--- config.mk ---
export PLATFORM = asap7
export DESIGN_NAME = byterate_meter_flat
export DESIGN_NICKNAME = d
export VERILOG_FILES = /design/src/rtl/byterate_meter_if.sv /design/src/rtl/byterate_meter.sv /design/src/flat_wrapper.sv
export SDC_FILE = /design/constraint.sdc
export NUM_CORES = 1
export LEC_CHECK = 0
export ABC_AREA = 1
export BUFFER_PORTS_ARGS = -buffer_cell BUFx4_ASAP7_75t_R
export CAP_MARGIN = 40
export CORE_MARGIN = 1
export CORE_UTILIZATION = 40
export CORNER = WC
export DETAILED_ROUTE_END_ITERATION = 12
export PLACE_DENSITY = 0.68
export SYNTH_ARGS = -nofsm -noshare
export SYNTH_HDL_FRONTEND = slang
export SYNTH_SLANG_ARGS = --single-unit
--- constraint.sdc ---
# times in ps, capacitances in fF
create_clock -name CLK -period 895 [get_ports CLK]
set_clock_uncertainty 15 [all_clocks]
set_input_delay 179 -clock CLK [delete_from_list [all_inputs] [get_ports CLK]]
set_output_delay 179 -clock CLK [all_outputs]
set_load 2 [all_outputs]
--- src/rtl/byterate_meter_if.sv ---
// Bus between the byte-rate meter and its consumer: per-channel byte strobes,
// the host read-lock, and the published 4x32-bit rate results.
interface byterate_meter_if;
   logic [3:0]   byte_valid;
   logic         read_lock;
   logic [127:0] byterate_bus;
   logic         byterate_update;
   logic [3:0]   stream_active;

   modport master (
      output byte_valid,
      output read_lock,
      input  byterate_bus,
      input  byterate_update,
      input  stream_active
   );

   modport slave (
      input  byte_valid,
      input  read_lock,
      output byterate_bus,
      output byterate_update,
      output stream_active
   );
endinterface

--- src/rtl/byterate_meter.sv ---
// Per-channel transport-stream byte counter over a fixed gate window, with a
// shadowed publish path so a host read under read_lock never sees a torn update.
module byterate_meter #(
   parameter logic [31:0] GATE_CYCLES = 32'd27000000,
   parameter int          CNT_W       = 32
) (
   input  logic              CLK,
   input  logic              RST,
   byterate_meter_if.slave   io_meter
);

   localparam int N_CH = 4;

   function automatic logic [CNT_W-1:0] sat_inc(input logic [CNT_W-1:0] a, input logic inc);
      logic [CNT_W-1:0] w_max;
      w_max = '1;
      if (inc && (a != w_max)) begin
         return a + CNT_W'(1);
      end else begin
         return a;
      end
   endfunction

   logic [31:0]                       r_gate;
   logic [N_CH-1:0][CNT_W-1:0]        r_acc;
   logic [N_CH-1:0][CNT_W-1:0]        r_shadow;
   logic [N_CH-1:0][CNT_W-1:0]        r_bus;
   logic [N_CH-1:0]                   r_active;
   logic                              r_pending;
   logic                              r_update;

   logic                              w_window_end;
   logic [N_CH-1:0][CNT_W-1:0]        w_result;
   logic [N_CH-1:0][CNT_W-1:0]        w_bus_nxt;
   logic [N_CH-1:0]                   w_active_nxt;
   logic                              w_publish_new;
   logic                              w_publish_shadow;
   logic                              w_stash;

   // Window detection, closing results and publish decisions
   always_comb begin
      w_window_end     = (r_gate == (GATE_CYCLES - 32'd1));
      w_result         = '0;
      w_active_nxt     = '0;
      for (int k = 0; k < N_CH; k++) begin
         w_result[k] = sat_inc(r_acc[k], io_meter.byte_valid[k]);
      end
      // An update pulse already on the output defers any publish by one cycle,
      // so byterate_update can never be high twice in a row.
      w_publish_new    = w_window_end && !io_meter.read_lock && !r_update;
      w_stash          = w_window_end && !w_publish_new;
      w_publish_shadow = !w_window_end && r_pending && !io_meter.read_lock && !r_update;
      w_bus_nxt        = w_publish_new ? w_result : r_shadow;
      for (int k = 0; k < N_CH; k++) begin
         w_active_nxt[k] = (w_bus_nxt[k] != '0);
      end
   end

   // Gate counter: 0 .. GATE_CYCLES-1, then wrap
   always_ff @(posedge CLK) begin
      if (!RST) begin
         r_gate <= 32'd0;
      end else if (w_window_end) begin
         r_gate <= 32'd0;
      end else begin
         r_gate <= r_gate + 32'd1;
      end
   end

   // Saturating per-channel byte accumulators, cleared at window end
   always_ff @(posedge CLK) begin
      if (!RST) begin
         r_acc <= '0;
      end else begin
         for (int k = 0; k < N_CH; k++) begin
            r_acc[k] <= w_window_end ? '0 : w_result[k];
         end
      end
   end

   // Shadow/pending bookkeeping and registered output bus
   always_ff @(posedge CLK) begin
      if (!RST) begin
         r_shadow  <= '0;
         r_pending <= 1'b0;
         r_bus     <= '0;
         r_active  <= '0;
         r_update  <= 1'b0;
      end else begin
         r_update <= w_publish_new || w_publish_shadow;
         if (w_stash) begin
            r_shadow  <= w_result;
            r_pending <= 1'b1;
         end else if (w_publish_new || w_publish_shadow) begin
            r_pending <= 1'b0;
         end else begin
            r_pending <= r_pending;
         end
         if (w_publish_new || w_publish_shadow) begin
            r_bus    <= w_bus_nxt;
            r_active <= w_active_nxt;
         end else begin
            r_bus    <= r_bus;
            r_active <= r_active;
         end
      end
   end

   assign io_meter.byterate_bus    = r_bus;
   assign io_meter.byterate_update = r_update;
   assign io_meter.stream_active   = r_active;

endmodule

--- src/flat_wrapper.sv ---
// flat-port wrapper written by rule: the top's interface ports become plain ports
module byterate_meter_flat 
#(
   parameter logic [31:0] GATE_CYCLES = 32'd27000000,
   parameter int          CNT_W       = 32
)
  (CLK, RST, io_meter_byte_valid, io_meter_read_lock, io_meter_byterate_bus, io_meter_byterate_update, io_meter_stream_active);
  byterate_meter_if io_meter_i ();
  input  logic CLK;
  input  logic RST;
  input wire logic [$bits(io_meter_i.byte_valid)-1:0] io_meter_byte_valid;
  input wire logic [$bits(io_meter_i.read_lock)-1:0] io_meter_read_lock;
  output wire logic [$bits(io_meter_i.byterate_bus)-1:0] io_meter_byterate_bus;
  output wire logic [$bits(io_meter_i.byterate_update)-1:0] io_meter_byterate_update;
  output wire logic [$bits(io_meter_i.stream_active)-1:0] io_meter_stream_active;
  assign io_meter_i.byte_valid = io_meter_byte_valid;
  assign io_meter_i.read_lock = io_meter_read_lock;
  assign io_meter_byterate_bus = io_meter_i.byterate_bus;
  assign io_meter_byterate_update = io_meter_i.byterate_update;
  assign io_meter_stream_active = io_meter_i.stream_active;
  byterate_meter #(.GATE_CYCLES(GATE_CYCLES), .CNT_W(CNT_W)) u_core (.CLK(CLK), .RST(RST), .io_meter(io_meter_i));
endmodule
# Yosys cells after proc, flatten, opt, wreduce, memory -nomap -nowiden
# Index checks and enable logic that the tools add are counted.
classes:
  eq_ne: 5
  bitwise_logic: 1
  add_sub_neg: 5
  mux: 7
  reduce_logical: 21
op_table:
  columns: ["op", "count"]
  rows:
  - ["$add 32x1->32 const B", 5]
  - ["$mux 128", 1]
  - ["$mux 32", 4]
  - ["$ne 32x32->1 const B", 4]
  - ["$reduce_bool 32->1", 4]
  - ["$eq 32x25->1 const B", 1]
  - ["$logic_and 1x1->1", 10]
  - ["$logic_not 1->1", 4]
  - ["$mux 1", 2]
  - ["$reduce_bool 2->1", 1]
  - ["$reduce_or 2->1", 1]
  - ["$logic_or 1x1->1", 1]
  - ["$not 1->1", 1]
totals:
  regBits: 422
  in_bits: 7
  elab_cells: 55

# Longest topological paths before layout
# Gate-level depths: netlist of the first run.
logic_depth:
  depth_word: 8
  depth_mapped: 16
  depth_no_buf: 15

# Least setup slack after synthesis of the first run
# No wires, ideal clock.
synth_timing:
  path_kind: "in2reg"
  startpoint: "in io_meter_byte_valid[1]"
  endpoint: "reg u_core.r_active[1] (netlist: u_core.io_meter.stream_active[1])"
  setup_slack_ps: 260.8
  t_required_ps: 850.0
  arrival_time_ps: 589.2
  setup_time_ps: 30.0
  n_path_buf: 1
  cell_stages: 12
  path_cell_list: "BUFx3 -> INVx1 -> NOR3x1 -> NAND2x1 -> XNOR2x2 -> OAI21x1 -> NOR2x1 -> NAND2x1 -> NOR2x1 -> NAND2x1 -> NOR2x1 -> AOI21x1"
synth_between:
  elab_chain_len: 4
synth_rtl:
  columns: ["element", "line", "rtl"]
  rows:
  - ["start: declaration", "flat_wrapper.sv:11", "input wire logic [$bits(io_meter_i.byte_valid)-1:0] io_meter_byte_valid;"]
  - ["$logic_and 1x1->1", "byterate_meter.sv:17", "if (inc && (a != w_max)) begin"]
  - ["$mux 32", "byterate_meter.sv:17", null]
  - ["$mux 128", "byterate_meter.sv:53", "w_bus_nxt = w_publish_new ? w_result : r_shadow;"]
  - ["$reduce_bool 32->1", "byterate_meter.sv:55", "w_active_nxt[k] = (w_bus_nxt[k] != '0);"]
  - ["end signal: assignment", "byterate_meter.sv:101", "r_active <= w_active_nxt;"]
  - ["end signal: assignment", "byterate_meter.sv:104", "r_active <= r_active;"]
  - ["end: declaration", "byterate_meter.sv:28", "logic [N_CH-1:0] r_active;"]
# Every way passes these cells.
# A chain may end at the register's enable or synchronous reset.

# Worst setup path in the final report of the first run
layout_timing:
  startpoint: "reg u_core.r_gate[2]"
  endpoint: "reg u_core.r_active[2] (netlist: u_core.io_meter.stream_active[2])"
layout_between:
  elab_chain_len: 6
layout_rtl:
  columns: ["element", "line", "rtl"]
  rows:
  - ["start: declaration", "byterate_meter.sv:24", "logic [31:0] r_gate;"]
  - ["start signal: assignment", "byterate_meter.sv:66", "r_gate <= r_gate + 32'd1;"]
  - ["$eq 32x25->1 (*)", "byterate_meter.sv:42", "w_window_end = (r_gate == (GATE_CYCLES - 32'd1));"]
  - ["branches (longest 5 deep; another with $mux 128)", null, null]
# Mark *: on every way between the ends.

==> results.json, run 1 <==
{
  "worstHoldPathType": "reg -> reg",
  "htreeDepth": 1,
  "grt_max_degree": 71,
  "dp_hpwl_um": 5650,
  "tightest_slew_ps": 255,
  "track_usage_pct": 8.92,
  "cellPowerDensity_nw_per_um2": 2190,
  "synth.avg_cell_area_um2": 0.120,
  "drv_slew": 0,
  "critPathLaunchType": "flop",
  "dieWidth_um": 32.2,
  "grt-ovfl-total": 0,
  "m4_usage_pct": 1.55,
  "area.growth.synth_to_final_pct": 6.70,
  "vdd_drop_max_mv": 1.27,
  "cts_root_buffer": "BUFx8",
  "grt_pass1_vias": 21800,
  "yosysWarnings": 1,
  "viasPerCell": 7.19,
  "cts_setup_buffers": 0,
  "clockBufferDepth": 3,
  "finalHoldViolations": 0,
  "cts_resized": 0,
  "cts_buffers": 26,
  "n_fill_cell": 4520,
  "async_flop_share_pct": 0,
  "drive_above_1_share_pct": 22.6,
  "dr.pass1.iters": 4,
  "status": "finished, final reports clean",
  "setup_viol": 0,
  "gp_congestion": 0.578,
  "period_share_pct": 83.6,
  "finalNetCount": 3070,
  "clk_pin_slew_ps": 25,
  "rsz0062_at_grt": "no",
  "clk_latency_ps": 142,
  "rows": 111,
  "drtIter0Drc": 301,
  "num_antenna_cells": 0,
  "crit_path_max_fanout": 23,
  "ys.flop_type": "DFFHQNx1",
  "wl_um": 7780,
  "fin_crit_ps": 748,
  "crit_type": "reg -> reg",
  "cp-end-kind": "flop",
  "synth_seq_cells": 422,
  "synth_fp_nets": 3037,
  "die_y_um": 32.2,
  "wl_per_cell_um": 2.31,
  "use_m3_pct": 18.5,
  "grt_pass1_wl_um": 12000,
  "clkSinkCount": 422,
  "timing.setup.tns_ps": 0,
  "seq_area_frac_synth_pct": 33.8,
  "io_pins": 140,
  "dieArea_um2": 1030,
  "power.leakage_nw": 5460,
  "drtAntennaViolNets": 0,
  "portBuffers": 139,
  "cts_tree": "done",
  "timing.fmax_ghz": 1.34,
  "drc": 0,
  "grt_busiest_layer": "M2",
  "hold_buffers": 0,
  "via_count": 24200,
  "start_util_pct": 40.3,
  "crit_required_ps": 986,
  "syn-instance-count": 3030,
  "worstPathArrival_ps": 839,
  "max-cap-violations": 0,
  "fin_total_pwr_uw": 851,
  "ys_types": 36,
  "core_um2": 903,
  "max_slew_margin_pct": 20.4,
  "netlist_area_um2": 364,
  "grtUsagem2_pct": 22.1
}
==> cell families after synthesis <==
logic type | Yosys count | share of synthesized area [%]
and+or+nand+nor | 1072 | 28.1
AOI/OAI and AO/OA | 870 | 25.6
xor gates and xnor gates | 74 | 3.27
buffers and inverters | 592 | 9.19
DFF | 422 | 33.8
==> sequential cells by signal, indices dropped and copies added (netlist names) <==
name                             flops
u_core.r_acc                       128
u_core.io_meter.byterate_update      1
u_core.r_pending                     1
u_core.r_shadow                    128
u_core.io_meter.byterate_bus       128
u_core.r_gate                       32
u_core.io_meter.stream_active        4
==> power by group <==
part / total, mW / switching [mW] / internal (mW)
logic: 0.0290 / 0.0191 / 0.00577
clock network: 0.377 / 0.168 / 0.209
registers: 0.444 / 0.00186 / 0.442
==> Yosys cell counts, drive strengths merged, types with 7 or more instances <==
cell / number / area share [%]
XNOR2: 10 / 0.45
NAND2: 349 / 8.7
XOR2: 64 / 2.8
OA21: 239 / 6.7
OA211: 24 / 0.77
NOR3: 27 / 1.2
OR2: 7 / 0.17
INV: 418 / 5.1
NAND3: 56 / 2.5
DFFHQN: 422 / 34
NOR2: 495 / 12
OAI21: 247 / 7.9
AND2: 80 / 2.0
BUF: 174 / 4.1
AND4: 8 / 0.23
AOI21: 194 / 6.2
AO21: 165 / 4.0
AND3: 41 / 0.99
==> area by class of cell <==
| type | instances | area, µm² | share of cell area (%) |
|---|---|---|---|
| Inverter | 418 | 18.7 | 4.82 |
| Clock buffer | 36 | 10.8 | 2.79 |
| Clock inverter | 12 | 2.00 | 0.514 |
| Sequential cell | 422 | 123 | 31.7 |
| Tap cell | 278 | 8.11 | 2.09 |
| Multi-Input combinational cell | 2016 | 207 | 53.4 |
| Timing Repair Buffer | 179 | 18.2 | 4.69 |
==> layer usage <==
metal / part of all wire [%] / wire [µm]
M2: 42 / 3280
M5: 1.6 / 125
M6: 0.013 / 1
M7: 0 / 0
M3: 49 / 3820
M4: 7.1 / 554
==> metrics by stage <==
step / instance area, µm² / utilization, % / instances / hold slack (ps) / setup WS [ps]
4_1_cts: 388 / 43.0 / 3361 / 63.7 / 149
3_3_place_gp: 376 / 41.6 / 3313 / 62.9 / 138
3_5_place_dp: 376 / 41.6 / 3313 / 63.7 / 137
2_1_floorplan: 364 / - / 3030 / 60.6 / 261
6_report: 388 / 43.0 / 3361 / 63.4 / 147
5_1_grt: 388 / 43.0 / 3361 / 66.5 / 115
==> cell usage in the layout, fill, tap and decap left out, types with 3 or more instances in the layout <==
cell      count
BUFx6f        9
NOR3x1       27
INVx2         4
BUFx8         3
OAI21x1     247
DFFHQNx1    422
INVx3         5
BUFx5         8
AOI21x1     194
OR3x1         6
NAND3x1      56
BUFx24        4
AND3x1       40
XOR2x2       64
INVx1       408
BUFx16f      24
NOR2x2       17
OA211x2      24
AND2x2       77
OR2x2         7
NAND2x1     331
BUFx2        16
OA21x2      239
XNOR2x2       8
AND2x4        3
BUFx4       138
BUFx3         8
NOR2x1      478
NAND2x2      18
BUFx10        3
INVx4         3
AO21x1      165
AND4x1        7
INVx5         3
==> worst max-delay path: stages (launching register included) <==
cell and delay [ps]:
DFFHQNx1 104, NOR2x2 33, NAND2x2 29, NOR2x2 23
AND3x1 40, BUFx2 52, NAND3x1 82, BUFx3 116
NAND2x1 36, OAI21x1 25, NOR2x1 26, NAND2x1 23
NOR2x1 25, NAND2x1 28, NOR2x1 20, AOI21x1 18
==> path summary, 6_finish.rpt <==
kind                       startpoint                          endpoint  slack [ps]  cells after the start
setup / recovery     u_core.r_gate[2]  u_core.io_meter.stream_active[2]         147                     15
hold / removal    u_core.r_shadow[56]               u_core.r_shadow[56]          63                      1
setup reg to reg     u_core.r_gate[2]  u_core.io_meter.stream_active[2]         147                     15
hold reg to reg   u_core.r_shadow[56]               u_core.r_shadow[56]          63                      1
Note: power is estimated with default switching activity, not from simulation.
==> inputs of run 2 (changes only) <==
PLACE_DENSITY = 0.7   (was 0.68)
clock period = 670 ps   (was 895 ps; I/O delays follow)
==> run 2 against run 1 <==
  * Largest power group unchanged
  * Combinational power up 41%
  * Power rose by 30%
  * Sequential power grew 34%
  * Utilization is 1.1 points higher
  * Clock power rose by 25%
  * Clock-buffer cell count rose by 5
  * Via count rose by 2.0%
  * Final area rose by 2.5%
  * Wire length up 1.3%
  * Global-route usage about the same
==> results.json, run 2 (same netlist as run 1, synthesis figures left out) <==
{
  "place_ws_ps": -18.4,
  "layout_setup_ws_ps": 24.4,
  "worstHoldPathType": "in -> reg",
  "final_util_pct": 44.1,
  "area.growth.synth_to_final_pct": 9.38,
  "rsz0062_at_grt": "no",
  "cts_tree": "done",
  "clk_latency_ps": 147,
  "wl_um": 7880,
  "setup_viol": 0,
  "grt_max_degree": 71,
  "tightest_slew_ps": 193,
  "wl_per_cell_um": 2.26,
  "min_path_cells": 2,
  "drv_slew": 0,
  "cts_root_buffer": "BUFx8",
  "worstPathArrival_ps": 745,
  "critPathLaunchType": "flop",
  "cellPowerDensity_nw_per_um2": 2780,
  "track_usage_pct": 8.92,
  "crit_type": "reg -> reg",
  "max_slew_margin_pct": 39.7,
  "dieArea_um2": 1030,
  "crit_path_max_fanout": 8,
  "dieWidth_um": 32.2,
  "worstReg2RegEnd": "u_core.io_meter.stream_active[2]",
  "hold_end": "u_core.io_meter.byterate_update",
  "clk_pin_slew_ps": 24,
  "portBuffers": 139,
  "htreeDepth": 1,
  "die_y_um": 32.2,
  "layout_commonest_cell": "NOR2x1",
  "io_pins": 140,
  "drc": 0,
  "power.leakage_nw": 5710,
  "vdd_drop_max_mv": 2.19,
  "crit_required_ps": 769,
  "finalNetCount": 3198,
  "rows": 111,
  "timing.fmax_ghz": 1.55,
  "start_util_pct": 40.3,
  "max-cap-violations": 0,
  "dp_hpwl_um": 5870,
  "hp-start": "RST",
  "rrSetupSlack_ps": 24,
  "reg2reg_depth": 15,
  "clockBufferDepth": 3,
  "finalHoldViolations": 0,
  "period_share_pct": 96.4,
  "most-common-layout-cells": "NOR2x1 (476), DFFHQNx1 (422), INVx1 (407)",
  "cp-end-kind": "flop",
  "fin_crit_ps": 646,
  "drive_above_1_share_pct": 25.8,
  "grt_pass1_wl_um": 11900,
  "grt_pass1_vias": 21800,
  "drtAntennaViolNets": 0,
  "viasPerCell": 7.07,
  "status": "finished, final reports clean",
  "timing.setup.tns_ps": 0,
  "holdWs_ps": 54.0,
  "r2r-start": "u_core.r_acc[65]",
  "clkSinkCount": 422,
  "drtIter0Drc": 382,
  "grt-ovfl-total": 0,
  "num_antenna_cells": 0,
  "core_um2": 903,
  "dr.pass1.iters": 5,
  "via_count": 24700,
  "gp_congestion": 0.571,
  "fin_total_pwr_mw": 1.11,
  "cts_buffers": 26
}
run 2: cell count changes in the layout (fill, tap and decap cells not counted), moves of 2 or more:
| cell | before | now |
|---|---|---|
| BUFx2 | 16 | 120 |
| BUFx6f | 9 | 26 |
| BUFx3 | 8 | 15 |
| BUFx4f | 2 | 7 |
| BUFx24 | 4 | 2 |
| CKINVDCx5p33 | 2 | 0 |
| INVx4 | 3 | 5 |
| NOR2x1 | 478 | 476 |
| NOR2x2 | 17 | 19 |
run 2: through the flow:
step | cells | cell area (µm²)
after floorplan | 3030 | 364
after global placement | 3413 | 384
after detailed placement | 3413 | 384
after CTS | 3462 | 396
after global routing | 3488 | 398
final | 3488 | 398
run 2: critical path, stage by stage (launching register included):
cell and delay (ps):
DFFHQNx1 110, NOR2x2 37, NAND2x2 33, NOR2x2 40
NAND2x2 46, OAI21x1 37, BUFx2 52, OAI21x1 24
NAND2x1 33, OAI21x1 31, NOR2x1 27, NAND2x1 30
NOR2x1 32, NAND2x1 23, NOR2x1 20, AOI21x1 18
run 2: where the power goes:
group          internal, mW  switching (mW)
clock                 0.258           0.215
sequential            0.590         0.00215
combinational       0.00983          0.0267
run 2: worst max-delay path by stage:
stage / endpoint / slack [ps] / depth (start not counted) / from
2_1_floorplan: u_core.io_meter.stream_active[1] / 81 / 12 / io_meter_byte_valid[1]
3_3_place_gp: u_core.r_shadow[12] / -11 / 11 / u_core.r_gate[0]
3_5_place_dp: u_core.r_shadow[18] / -18 / 11 / u_core.r_gate[0]
4_1_cts: u_core.io_meter.stream_active[2] / 2 / 14 / u_core.r_acc[81]
5_1_grt: u_core.io_meter.stream_active[2] / 0.6 / 15 / u_core.r_acc[69]
6_report: u_core.io_meter.stream_active[2] / 24 / 15 / u_core.r_acc[65]
run 2: cell type report:
type | count | area [µm²]
fillers | 4565 | 505
multi-input cells | 2016 | 208
flip-flops and latches | 422 | 123
repair buffers | 305 | 29.0
inverters | 418 | 18.7
clock buffers | 41 | 10.4
well taps | 278 | 8.11
clock inverters | 6 | 0.831
repair inverters | 2 | 0.175
run 2: routing by layer:
metal	GRT usage, %	routed length [µm]	vias to the layer above
M1	-	-	9880
M2	22.2	3290	13600
M3	18.5	3860	1059
M4	1.40	601	121
M5	1.04	137	2
M6	0	0	0
M7	0	0	-
run 2: repair_timing:
action	4_1_cts	5_1_grt
cloned	1	1
endpoints found under the setup margin	25	12
setup buffers	1	25
resized for setup	4	17
hold buffers	0	0
pin swaps	1	7
==> inputs of run 3 (changes only) <==
--- a/config.mk
+++ b/config.mk
@@ -13,2 +13,3 @@
 export CORNER = WC
+export CTS_CLUSTER_SIZE = 10
 export DETAILED_ROUTE_END_ITERATION = 12
==> constraint.sdc (replaced) <==
# times in ps, capacitances in fF
create_clock -name CLK -period 670 [get_ports CLK]
set_clock_uncertainty 15 [all_clocks]
set_input_delay 100.5 -clock CLK [delete_from_list [all_inputs] [get_ports CLK]]
set_output_delay 100.5 -clock CLK [all_outputs]
set_load 2 [all_outputs]
==> run 3 against run 2 <==
  * Critical path depth down 1
  * Sequential share of layout area fell by 0.17 points
  * Final cell count shrank 0.63%
  * Utilization is 0.24 points higher
  * Global-route usage increased by 0.18 points
  * Hold slack got worse by 25 ps
  * Combinational power down 2%
  * Clock-buffer cell count increased by 8
  * Flip-flop and latch count stayed put
==> results.json, run 3 (same netlist as run 1, synthesis figures left out) <==
{
  "crit_type": "reg -> reg",
  "stdcell_count": 3466,
  "reg2reg_depth": 14,
  "cpLargestDelayFamily": "simple AND/OR/NAND/NOR gates",
  "most-common-layout-cells": "NOR2x1 (477), DFFHQNx1 (422), INVx1 (408)",
  "rsz0062_at_grt": "no",
  "crit_path_max_incr_delay_ps": 100,
  "area.growth.synth_to_final_pct": 9.97,
  "crit_start": "u_core.r_acc[32]",
  "dieArea_um2": 1030,
  "power.leakage_nw": 5750,
  "max_slew_margin_pct": 22.6,
  "crit_path_max_fanout": 11,
  "cts_tree": "done",
  "seq_area_um2": 123,
  "tightest_slew_ps": 248,
  "start_util_pct": 40.3,
  "critPathLaunchType": "flop",
  "finalHoldViolations": 0,
  "die_y_um": 32.2,
  "core_um2": 903,
  "setup_viol": 0,
  "htreeDepth": 2,
  "rrSetupSlack_ps": 22,
  "crit_end": "u_core.io_meter.stream_active[1]",
  "drive_above_1_share_pct": 25.2,
  "worstReg2RegEnd": "u_core.io_meter.stream_active[1]",
  "vdd_drop_max_mv": 1.81,
  "clk_latency_ps": 141,
  "drv_slew": 0,
  "cp_cell_sequence": "NOR2x2, NAND2x2, NOR2x2, AND2x4, NAND2x2, NAND2x1, XOR2x2, OAI21x1, NOR2x1, NAND2x1, NOR2x1, NAND2x1, NOR2x1, AOI21x1",
  "dp_hpwl_um": 5960,
  "gp_congestion": 0.578,
  "track_usage_pct": 9.10,
  "path_buf_inv": 0,
  "placedCellCount": 3410,
  "r2r-start": "u_core.r_acc[32]",
  "timing.setup.tns_ps": 0,
  "fin_crit_ps": 648,
  "path_depth": 14,
  "grt_pass1_wl_um": 12100,
  "cts_buffers": 48,
  "clk_pin_slew_ps": 17,
  "dieWidth_um": 32.2,
  "critPathSlowestCell": "DFFHQNx1",
  "finalNetCount": 3194,
  "viasPerCell": 7.12,
  "period_share_pct": 96.7,
  "max-cap-violations": 0,
  "clkSinkCount": 422,
  "cellPowerDensity_nw_per_um2": 3120,
  "drtIter0Drc": 281,
  "cts_root_buffer": "BUFx8",
  "hold_buffers": 0,
  "layout_commonest_cell": "NOR2x1",
  "portBuffers": 139,
  "cp-end-kind": "flop",
  "num_antenna_cells": 0,
  "timing.fmax_ghz": 1.54,
  "via_count": 24700,
  "grt_max_degree": 82,
  "worstHoldPathType": "in -> reg",
  "drtAntennaViolNets": 0,
  "crit_required_ps": 761,
  "grt_pass1_vias": 22400,
  "rows": 111,
  "dpl_cell_area_um2": 384,
  "clockBufferDepth": 3,
  "n_fill_cell": 4492,
  "grt-ovfl-total": 0,
  "multi_input_area_um2": 208,
  "io_pins": 140,
  "wl_per_cell_um": 2.30,
  "status": "finished, final reports clean",
  "drc": 0,
  "wl_um": 7960,
  "stdcell_area_um2": 400,
  "worstPathArrival_ps": 739,
  "dr.pass1.iters": 4
}
run 3: worst min-delay path by stage:
stage          depth (start not counted)  slack [ps]                   to                    from
5_1_grt                                4          24  u_core.r_shadow[54]  io_meter_byte_valid[1]
6_report                               4          29     u_core.r_acc[54]  io_meter_byte_valid[1]
3_5_place_dp                           1          63  u_core.r_shadow[56]     u_core.r_shadow[56]
4_1_cts                                4          22     u_core.r_acc[54]  io_meter_byte_valid[1]
2_1_floorplan                          1          61  u_core.r_shadow[56]     u_core.r_shadow[56]
3_3_place_gp                           1          62    u_core.r_gate[17]       u_core.r_gate[17]
run 3: per-stage QoR:
step,total power [mW],hold WS [ps],util (%),worst slack (ps)
2_1_floorplan,0.648,60.6,-,82.0
3_3_place_gp,0.654,62.4,42.5,20.3
3_5_place_dp,0.654,63.4,42.5,16.7
4_1_cts,1.25,21.9,44.2,15.9
5_1_grt,1.28,24.4,44.3,0.217
6_report,1.25,29.3,44.3,22.1
run 3: cell type report:
| type | instances | area share, % |
|---|---|---|
| Clock buffer | 49 | 3.74 |
| Clock inverter | 2 | 0.189 |
| Inverter | 418 | 4.68 |
| Multi-Input combinational cell | 2016 | 51.8 |
| Sequential cell | 422 | 30.7 |
| Tap cell | 278 | 2.03 |
| Timing Repair Buffer | 280 | 6.75 |
| Timing Repair inverter | 1 | 0.0219 |
run 3: what timing repair did:
item,in CTS,in global routing
resized for setup,0,11
endpoints found under the setup margin,0,23
setup buffers,0,4
run 3: tightest hold or removal path, delay by kind of cell:
kind	cells	cell delay [ps]
compound gates	2	43
buf+inv	1	39
simple gates	1	18
run 3: where the power goes:
part	switching (mW)	internal (mW)	total [mW]
clock network	0.235	0.375	0.611
logic	0.0262	0.00946	0.0400
registers	0.00227	0.594	0.598
run 3: metal layers:
metal  global-route usage, %  wire [µm]  up-vias
M7                         0          0        -
M6                         0          0        0
M5                      1.43        165        0
M4                      1.55        594      155
M3                      19.0       3950     1069
M2                      22.0       3250    13600
M1                         -          -     9855
